`config.mk`:
```
export PLATFORM = ihp-sg13g2
export DESIGN_NAME = dmem_sram_resp_flat
export DESIGN_NICKNAME = d
export VERILOG_FILES = /design/src/rtl/cpu_defs.sv /design/src/rtl/dmem_sram_resp_if.sv /design/src/rtl/sram_be_gen.sv /design/src/rtl/dmem_sram_resp.sv /design/src/flat_wrapper.sv
export SDC_FILE = /design/constraint.sdc
export NUM_CORES = 1
export LEC_CHECK = 0
export ABC_AREA = 1
export BUFFER_PORTS_ARGS = -buffer_cell sg13g2_buf_2
export CORE_MARGIN = 35
export CORE_UTILIZATION = 43
export DETAILED_ROUTE_END_ITERATION = 8
export PLACE_DENSITY = 0.83
export SLEW_MARGIN = 20
export SYNTH_ARGS = -nofsm -noshare
export SYNTH_HDL_FRONTEND = slang
export SYNTH_SLANG_ARGS = --single-unit
```
`constraint.sdc`:
```
create_clock -name clk -period 1.4 [get_ports clk]
set_input_delay 0.42 -clock clk [delete_from_list [all_inputs] [get_ports clk]]
set_output_delay 0.42 -clock clk [all_outputs]
set_load 0.05 [all_outputs]
```
`src/rtl/cpu_defs.sv`:
```
// Shared CPU-side definitions: access-size encodings, response FSM states, counter width.
// Latency: n/a (types and constants only).
// Backpressure: n/a.
package cpu_defs;

   // data_size encodings on the CPU data port
   localparam logic [1:0] SZ_BYTE = 2'd0;
   localparam logic [1:0] SZ_HALF = 2'd1;
   localparam logic [1:0] SZ_WORD = 2'd2;
   localparam logic [1:0] SZ_ILL  = 2'd3;

   // Wide enough for LATENCY-1 with LATENCY up to 15
   localparam int CNT_W = 4;

   typedef enum logic [1:0] {
      IDLE = 2'd0,
      WAIT = 2'd1,
      RESP = 2'd2
   } resp_state_t;

endpackage

```
`src/rtl/dmem_sram_resp_if.sv`:
```
// CPU data-port bundle: request (req/wr/size/addr/wdata) and response (addr_ok/data_ok/rdata/err).
// Latency: n/a (wires only).
// Backpressure: addr_ok qualifies req; data_ok is a one-cycle pulse with no stall.
// Modports: master = CPU side, slave = memory responder side.
interface dmem_sram_resp_if;
   logic        data_req;
   logic        data_wr;
   logic [1:0]  data_size;
   logic [31:0] data_addr;
   logic [31:0] data_wdata;
   logic        data_addr_ok;
   logic        data_data_ok;
   logic [31:0] data_rdata;
   logic        data_err;

   modport master (
      output data_req, data_wr, data_size, data_addr, data_wdata,
      input  data_addr_ok, data_data_ok, data_rdata, data_err
   );

   modport slave (
      input  data_req, data_wr, data_size, data_addr, data_wdata,
      output data_addr_ok, data_data_ok, data_rdata, data_err
   );
endinterface

```
`src/rtl/sram_be_gen.sv`:
```
// Byte-enable and alignment-error generation for one data-port access.
// Latency: purely combinational.
// Backpressure: none; outputs follow inputs.
// Ports: size/addr/wr in; wen (per-byte write enable) and err (misaligned or illegal size) out.
module sram_be_gen
   import cpu_defs::*;
(
   input  logic [1:0] size,
   input  logic [1:0] addr,
   input  logic       wr,
   output logic [3:0] wen,
   output logic       err
);

   always_comb begin
      err = ((size == SZ_HALF) && addr[0])
         || ((size == SZ_WORD) && (addr != 2'd0))
         ||  (size == SZ_ILL);

      wen = 4'b0000;
      // A faulty access still goes to the RAM, but must never modify it
      if (wr && !err) begin
         case (size)
            SZ_BYTE: wen = 4'b0001 << addr;
            SZ_HALF: wen = 4'b0011 << {addr[1], 1'b0};
            SZ_WORD: wen = 4'b1111;
            default: wen = 4'b0000;
         endcase
      end
   end

endmodule

```
`src/rtl/dmem_sram_resp.sv`:
```
// CPU data port to synchronous SRAM bridge with a fixed, programmable response latency.
// Latency: data_ok exactly LATENCY cycles after the addr_ok cycle (LATENCY 1..15).
// Backpressure: one transaction outstanding; addr_ok only in IDLE or RESP, so a new
//   request may be accepted in the same cycle as the previous response.
// Ports: clk, resetn (sync, active-low), dmem (CPU data port, slave side),
//   ram_en/ram_wen/ram_addr/ram_wdata/ram_rdata (SRAM, 1-cycle read latency).
module dmem_sram_resp #(
   parameter int LATENCY = 2,
   parameter int IDX_W   = 16
) (
   input  logic               clk,
   input  logic               resetn,
   dmem_sram_resp_if.slave    dmem,
   output logic               ram_en,
   output logic [3:0]         ram_wen,
   output logic [IDX_W-1:0]   ram_addr,
   output logic [31:0]        ram_wdata,
   input  logic [31:0]        ram_rdata
);
   import cpu_defs::*;

   localparam logic [CNT_W-1:0] CNT_LOAD = CNT_W'(LATENCY - 1);

   resp_state_t      state_q, state_d;
   logic [CNT_W-1:0] cnt_q, cnt_d;
   logic             wr_q;
   logic             err_q;
   logic             cap_q;     // a read was accepted last cycle: ram_rdata is valid now
   logic [31:0]      hold_q;
   logic             accept;
   logic             resp_vld;
   logic [3:0]       be_wen;
   logic             be_err;

   sram_be_gen u_be_gen (
      .size (dmem.data_size),
      .addr (dmem.data_addr[1:0]),
      .wr   (dmem.data_wr),
      .wen  (be_wen),
      .err  (be_err)
   );

   // Gating with resetn keeps every strobe low during a reset cycle, whatever the state
   assign accept = resetn && dmem.data_req && ((state_q == IDLE) || (state_q == RESP));

   assign dmem.data_addr_ok = accept;
   assign ram_en            = accept;
   assign ram_wen           = accept ? be_wen : 4'b0000;
   assign ram_addr          = dmem.data_addr[IDX_W+1:2];
   assign ram_wdata         = dmem.data_wdata;

   always_comb begin
      state_d  = state_q;
      cnt_d    = cnt_q;
      resp_vld = 1'b0;
      case (state_q)
         IDLE: begin
            if (accept) begin
               cnt_d   = CNT_LOAD;
               state_d = (LATENCY == 1) ? RESP : WAIT;
            end
         end
         WAIT: begin
            cnt_d = cnt_q - 1'b1;
            // <= rather than == so a corrupted zero count cannot wedge the FSM
            if (cnt_q <= 1) begin
               state_d = RESP;
            end
         end
         RESP: begin
            resp_vld = 1'b1;
            if (accept) begin
               cnt_d   = CNT_LOAD;
               state_d = (LATENCY == 1) ? RESP : WAIT;
            end else begin
               cnt_d   = '0;
               state_d = IDLE;
            end
         end
         default: begin
            cnt_d   = '0;
            state_d = IDLE;
         end
      endcase
   end

   always_ff @(posedge clk) begin
      if (!resetn) begin
         state_q <= IDLE;
         cnt_q   <= '0;
         wr_q    <= 1'b0;
         err_q   <= 1'b0;
         cap_q   <= 1'b0;
         hold_q  <= '0;
      end else begin
         state_q <= state_d;
         cnt_q   <= cnt_d;
         cap_q   <= accept && !dmem.data_wr;
         if (cap_q) begin
            hold_q <= ram_rdata;
         end
         // Only an accept overwrites these, and that happens at the end of the
         // RESP cycle, after the current response has been presented
         if (accept) begin
            wr_q  <= dmem.data_wr;
            err_q <= be_err;
         end
      end
   end

   // With LATENCY=1 the response cycle is also the capture cycle, so bypass the
   // holding register and forward the RAM output directly.
   assign dmem.data_data_ok = resp_vld && resetn;
   assign dmem.data_err     = resp_vld && err_q;
   assign dmem.data_rdata   = (resp_vld && !wr_q) ? (cap_q ? ram_rdata : hold_q) : 32'h0;

   // Address bits above the RAM index are deliberately ignored
   if (IDX_W < 30) begin : g_addr_hi
      logic unused_addr_hi;
      assign unused_addr_hi = ^dmem.data_addr[31:IDX_W+2];
   end

endmodule
```
`src/flat_wrapper.sv`:
```
// flat-port wrapper written by rule: the top's interface ports become plain ports
module dmem_sram_resp_flat import cpu_defs::*;
#(
   parameter int LATENCY = 2,
   parameter int IDX_W   = 16
)
  (clk, resetn, ram_en, ram_wen, ram_addr, ram_wdata, ram_rdata, dmem_data_req, dmem_data_wr, dmem_data_size, dmem_data_addr, dmem_data_wdata, dmem_data_addr_ok, dmem_data_data_ok, dmem_data_rdata, dmem_data_err);
  dmem_sram_resp_if dmem_i ();
  input  logic clk;
  input  logic resetn;
  output logic ram_en;
  output logic [3:0] ram_wen;
  output logic [IDX_W-1:0] ram_addr;
  output logic [31:0] ram_wdata;
  input  logic [31:0] ram_rdata;
  input wire logic [$bits(dmem_i.data_req)-1:0] dmem_data_req;
  input wire logic [$bits(dmem_i.data_wr)-1:0] dmem_data_wr;
  input wire logic [$bits(dmem_i.data_size)-1:0] dmem_data_size;
  input wire logic [$bits(dmem_i.data_addr)-1:0] dmem_data_addr;
  input wire logic [$bits(dmem_i.data_wdata)-1:0] dmem_data_wdata;
  output wire logic [$bits(dmem_i.data_addr_ok)-1:0] dmem_data_addr_ok;
  output wire logic [$bits(dmem_i.data_data_ok)-1:0] dmem_data_data_ok;
  output wire logic [$bits(dmem_i.data_rdata)-1:0] dmem_data_rdata;
  output wire logic [$bits(dmem_i.data_err)-1:0] dmem_data_err;
  assign dmem_i.data_req = dmem_data_req;
  assign dmem_i.data_wr = dmem_data_wr;
  assign dmem_i.data_size = dmem_data_size;
  assign dmem_i.data_addr = dmem_data_addr;
  assign dmem_i.data_wdata = dmem_data_wdata;
  assign dmem_data_addr_ok = dmem_i.data_addr_ok;
  assign dmem_data_data_ok = dmem_i.data_data_ok;
  assign dmem_data_rdata = dmem_i.data_rdata;
  assign dmem_data_err = dmem_i.data_err;
  dmem_sram_resp #(.LATENCY(LATENCY), .IDX_W(IDX_W)) u_core (.clk(clk), .resetn(resetn), .dmem(dmem_i), .ram_en(ram_en), .ram_wen(ram_wen), .ram_addr(ram_addr), .ram_wdata(ram_wdata), .ram_rdata(ram_rdata));
endmodule
```
## Yosys cells after proc, flatten, opt, wreduce, memory -nomap -nowiden

Index checks and enable logic that the tools add are counted.

| word-level totals | value |
|---|---|
| register bits after elaboration | 41 |
| input bits | 102 |
| output and inout port bits | 88 |
| logic and storage cells | 49 |

| cells by class | value |
|---|---|
| add/sub/neg operators | 1 |
| order comparisons | 1 |
| equality and inequality tests | 7 |
| shift operators | 2 |
| mux-type cells | 13 |
| reductions and logical operators | 19 |

Operators by type and width:

| operator | count |
|---|---|
| 32-bit two-way mux | 2 |
| 4-bit case mux with 3 select lines | 2 |
| 4-bit two-way mux | 3 |
| 1-bit logical AND | 9 |
| 2-bit equality test, second input constant | 3 |
| 2-bit case mux with 3 select lines | 1 |
| 2-bit by 1-bit equality test with 1-bit output, second input constant | 2 |
| 4-bit by 1-bit <= comparator with 1-bit output, second input constant | 1 |
| 2-bit logical NOT | 2 |
| 2-bit two-way mux | 2 |
| 2-bit by 1-bit != test with 1-bit output, second input constant | 2 |
| 1-bit by 2-bit left shift with 4-bit output, first input constant | 1 |
| 2-bit by 2-bit left shift with 4-bit output, first input constant | 1 |
| 4-bit by 1-bit subtractor with 4-bit output, second input constant | 1 |
| 1-bit logical NOT | 3 |
| 1-bit logical OR | 3 |
| 1-bit two-way mux | 3 |
| 2-bit AND reduction | 1 |
| 2-bit nonzero test | 1 |

## Logic depth before layout (Yosys ltp)

| depth | value |
|---|---|
| word-level depth | 8 |
| mapped depth | 6 |
| mapped depth without buffers | 6 |

## Hierarchy

Synthesis repeated with hierarchy kept, for this count alone.

| second synthesis, totals | value |
|---|---|
| cell total of the unflattened synthesis | 313 |
| area total of the unflattened synthesis | 4358.2 um2 |

By module, submodules not included:

| module | times used | cells an instance | area each (um2) | seq. area each (um2) |
|---|---|---|---|---|
| dmem_sram_resp | 1 | 282 | 4111.4 | 2008.5 |
| sram_be_gen | 1 | 31 | 246.8 | 0.0 |

## Worst setup path before layout

Ideal clock, no wire load.

| path | value |
|---|---|
| path type | input -> output |
| start | input port dmem_data_req |
| end | output port ram_wen[0] |
| arrival | 1.280 ns |
| data required time | 0.980 ns |
| slack | -0.300 ns |
| cell stages on the path | 6 |
| buffers on the path | 0 |
| cell sequence | nand2_2 > nor2_2 > inv_2 > nor2b_2 > nand2_2 > nor2_1 |

| between the ends | value |
|---|---|
| cells in the longest elaborated chain, start to end | 3 |

RTL lines:

| what | line | source |
|---|---|---|
| start: declaration | flat_wrapper.sv:16 | `input wire logic [$bits(dmem_i.data_req)-1:0] dmem_data_req;` |
| 1-bit logical AND (2 in a row) | dmem_sram_resp.sv:44 | `assign accept = resetn && dmem.data_req && ((state_q == IDLE) \|\| (state_q == RESP));` |
| named net dmem_data_addr_ok | flat_wrapper.sv:21 | `output wire logic [$bits(dmem_i.data_addr_ok)-1:0] dmem_data_addr_ok;` |
| 4-bit two-way mux | dmem_sram_resp.sv:48 | `assign ram_wen = accept ? be_wen : 4'b0000;` |
| end: declaration | flat_wrapper.sv:12 | `output logic [3:0] ram_wen;` |

The timed path passes the listed nets, and every way through them passes these cells.

## Worst setup path after layout

| path | value |
|---|---|
| start | input port dmem_data_size[1] |
| end | output port ram_wen[2] |

| between the ends | value |
|---|---|
| cells in the longest elaborated chain, start to end | 8 |
| elaborated cells on any way between the ends | 13 |
| classes of those cells | 3 x eq/ne; 3 x mux; 7 x reduce/logical |

RTL lines:

| what | line | source |
|---|---|---|
| start: declaration | flat_wrapper.sv:18 | `input wire logic [$bits(dmem_i.data_size)-1:0] dmem_data_size;` |
| 2-bit by 1-bit equality test with 1-bit output or 2-bit equality test (tied branches) | sram_be_gen.sv:16, sram_be_gen.sv:23, sram_be_gen.sv:17 |  |
| 1-bit logical AND, on equally long branches | sram_be_gen.sv:16, sram_be_gen.sv:17 |  |
| 1-bit logical OR | sram_be_gen.sv:17 | `\|\| ((size == SZ_WORD) && (addr != 2'd0))` |
| 1-bit logical OR | sram_be_gen.sv:18 | `\|\| (size == SZ_ILL);` |
| 1-bit logical NOT | sram_be_gen.sv:22 | `if (wr && !err) begin` |
| 1-bit logical AND | sram_be_gen.sv:22 |  |
| 4-bit two-way mux * | sram_be_gen.sv:22 |  |
| 4-bit two-way mux * | dmem_sram_resp.sv:48 |  |

Mark *: on every way between the ends. The rest lies on a longest branch, timed or not.

==> metrics.md <==
| Metric | Value |
|---|---|
| CTS tree | built |
| Top-area cell type share of the netlist area | 0.487 |
| LEAKAGE | 0.250 uW |
| Placement Setup Slack | -0.0860 ns |
| Hold Path Class | reg -> reg |
| Ant diodes | 0 |
| Setup TNS | -0.115 ns |
| Slew Viols, Final | 0 |
| Final Cycle Share | 1.02 |
| Global-route wire length before repair | 16100 um |
| Rows | 25 |
| DR vias | 2181 |
| RSZ-0062 raised after global routing | true |
| Synth Instances | 301 |
| Tot GR Track Use | 0.0523 |
| Buffers on Ports | 79 |
| Final Hold Fails | 0 |
| Tot Pwr | 2590 uW |
| Most frequent cells after synthesis | 77 x nor2_1, 52 x buf_1, 41 x dfrbpq_1 |
| Max-fanout violation count | 0 |
| Synthesis-to-finish area growth | 50.7% |
| GR Layer Usage Metal3 | 0.0777 |
| GRT overflow | 0 |
| DP HPWL | 8640 um |
| H-tree Lvls | 3 |
| Crit path capture type | output pin |
| Global-route track usage on Metal2 | 0.135 |
| Initial antenna violation count | 0 |
| Post-DRT Antenna Nets | 0 |
| DRC violations left | 0 |
| Die area | 28200 um2 |
| Hold_buf cts | 0 |
| Setup ws final | -0.0235 ns |
| Post-layout net count | 524 |
| Die Ht | 168 um |
| Std-Cell Core Area | 9210 um2 |
| Starting DRT DRC Count | 102 |
| Worst EP required | 0.98 ns |
| Drt total wl | 11500 um |
| Top-count cell post-synth | nor2_1 |
| Synth Warn # | 1 |
| Tapcells | 0 |
| # clock sinks | 41 |
| Worst-Margin Slew | 0.196 ns |
| CTS root buffer | buf_4 |
| Largest family of logic cells by synthesized area | simple AND/OR/NAND/NOR gates |
| Top Usage Layer GRT | Metal2 |
| Post-synthesis simple-gate area fraction | 0.270 |
| # setup viols final | 13 |
| Post-route minimum period | 1.42 ns |
| Failing checks | negative setup slack |
| Netlist cell types | 22 |
| Clock Tree Buf Depth | 2 |
| Placed Area | 4950 um2 |
| Top cells by area, synth | dfrbpq_1 49%, nor2_1 14%, buf_1 9.2%, o21ai_1 7.9%, nand2b_1 7.3% |
| Synth Register Bits | 41 |
| Yosys top cell by area | dfrbpq_1 |
| Status | complete, but fails checks |
| Worst-path clk slew | 0.04 ns |
| Worst Clk Skew | 0.00207 ns |
| Synthesized cell area | 4120 um2 |
| CP arrival | 1.00 ns |
| Mux contribution to synthesized area | 0 |
| Fill count | 431 |
| Total CTS buffers | 9 |
| Setup CP Type | in -> out |
| Max FO, Critical Path | 4 |
| Maximum vdd ir drop | 7.92 mV |
| Power Density | 416 nW/um2 |
| Slew headroom | 0.922 |
| I/O pin total | 190 |
| Die X | 168 um |
| Xor/xnor share of the synthesized area | 0.00352 |
| Syn avg cell area | 13.7 um2 |
| Design Area, Final | 6210 um2 |
| Seq/Total Area, Yosys | 0.487 |
| DR WL/cell | 27.0 um |
| Fraction of layout cells with a size suffix above 1 | 0.375 |
| GR Layer Usage Metal4 | 0.00216 |
| Vias in the first global route | 2167 |
| F_max | 0.703 GHz |
| Largest net degree at the start of global routing | 9 |
| Setup crit start kind | input port |
| Hold WS | 0.316 ns |
| First drt pass iteration count | 4 |
| Initial Util | 0.447 |
| Compound-gate portion of the synthesized area | 0.101 |
| RD Place Congestion | 0.549 |
| Vias/cell | 5.11 |
| Most used flip-flop cell after synthesis | dfrbpq_1 |
| Worst-Skew Late Latency | 0.22 ns |
| Max Cap Violations | 0 |
## layer usage
| layer | wire (um) | vias up |
|---|---|---|
| Metal4 | 212 | 0 |
| Metal5 | 0 | - |
| Metal3 | 4640 | 51 |
| Metal1 | - | 1140 |
| Metal2 | 6690 | 990 |
## final timing paths
check | start | cells past startpoint | end | slack [ns]
worst min register to register | u_core.wr_q | 2 | u_core.wr_q | 0.32
worst min-delay path | u_core.wr_q | 2 | u_core.wr_q | 0.32
worst max register to register | u_core.state_q[0] | 7 | u_core.cnt_q[3] | 0.56
worst max-delay path | dmem_data_size[1] | 7 | ram_wen[2] | -0.02
## worst max-delay path, cell delays in order
cell and delay [ns]:
buf_16 0.06, nor2_2 0.06, buf_2 0.09, nand3_1 0.08
nor2b_2 0.10, nor2_2 0.08, buf_8 0.10
## area by class of cell
| class | instances | area (um2) | share of cell area |
|---|---|---|---|
| Clock inverter | 7 | 38.1 | 0.00614 |
| Tie cell | 41 | 298 | 0.0479 |
| Timing Repair Buffer | 133 | 1960 | 0.316 |
| Clock buffer | 9 | 131 | 0.0210 |
| Inverter | 12 | 79.8 | 0.0129 |
| Multi-Input combinational cell | 184 | 1690 | 0.271 |
| Sequential cell | 41 | 2010 | 0.324 |
## state kept, by name, summed over array words and instances (netlist names)
name	cells
u_core.hold_q	32
u_core.cnt_q	4
u_core.state_q	2
u_core.cap_q	1
u_core.err_q	1
u_core.wr_q	1
## cells by family (layout without fill, tap and decap cells)
logic type / after synthesis / count (layout)
simple gates: 137 / 137
other cells: 1 / 41
flops: 41 / 41
buf+inv: 75 / 161
compound gates: 46 / 46
xor+xnor: 1 / 1
## layout by cell type (no fill, tap or decap), types with 2 or more instances in the layout
cell	instances
a21oi_1	10
buf_1	33
buf_16	3
buf_2	47
buf_4	11
buf_8	48
dfrbpq_1	38
dfrbpq_2	3
inv_1	15
inv_2	2
inv_4	2
nand2_1	6
nand2_2	3
nand2b_1	33
nand3_1	5
nand4_1	2
nor2_1	40
nor2_2	39
nor2b_1	2
nor2b_2	2
nor3_1	3
o21ai_1	36
tiehi	41
## per-stage QoR
| step | utilization | std cells |
|---|---|---|
| floorplan | - | 341 |
| global placement | 0.538 | 394 |
| detailed placement | 0.538 | 394 |
| CTS | 0.645 | 414 |
| global route | 0.674 | 427 |
| finish | 0.674 | 427 |
## where the power goes
part           internal (uW)  switching (uW)
Clock                    251             269
Sequential              1660            19.7
Combinational            185             197
## timing repair
| item | 4_1_cts | 5_1_grt |
|---|---|---|
| gates cloned | 0 | 0 |
| setup buffers | 5 | 13 |
| pin swaps | 23 | 13 |
| resized for setup | 130 | 20 |
| endpoints found under the setup margin | 35 | 36 |
Note: power is estimated with default switching activity, not from simulation.
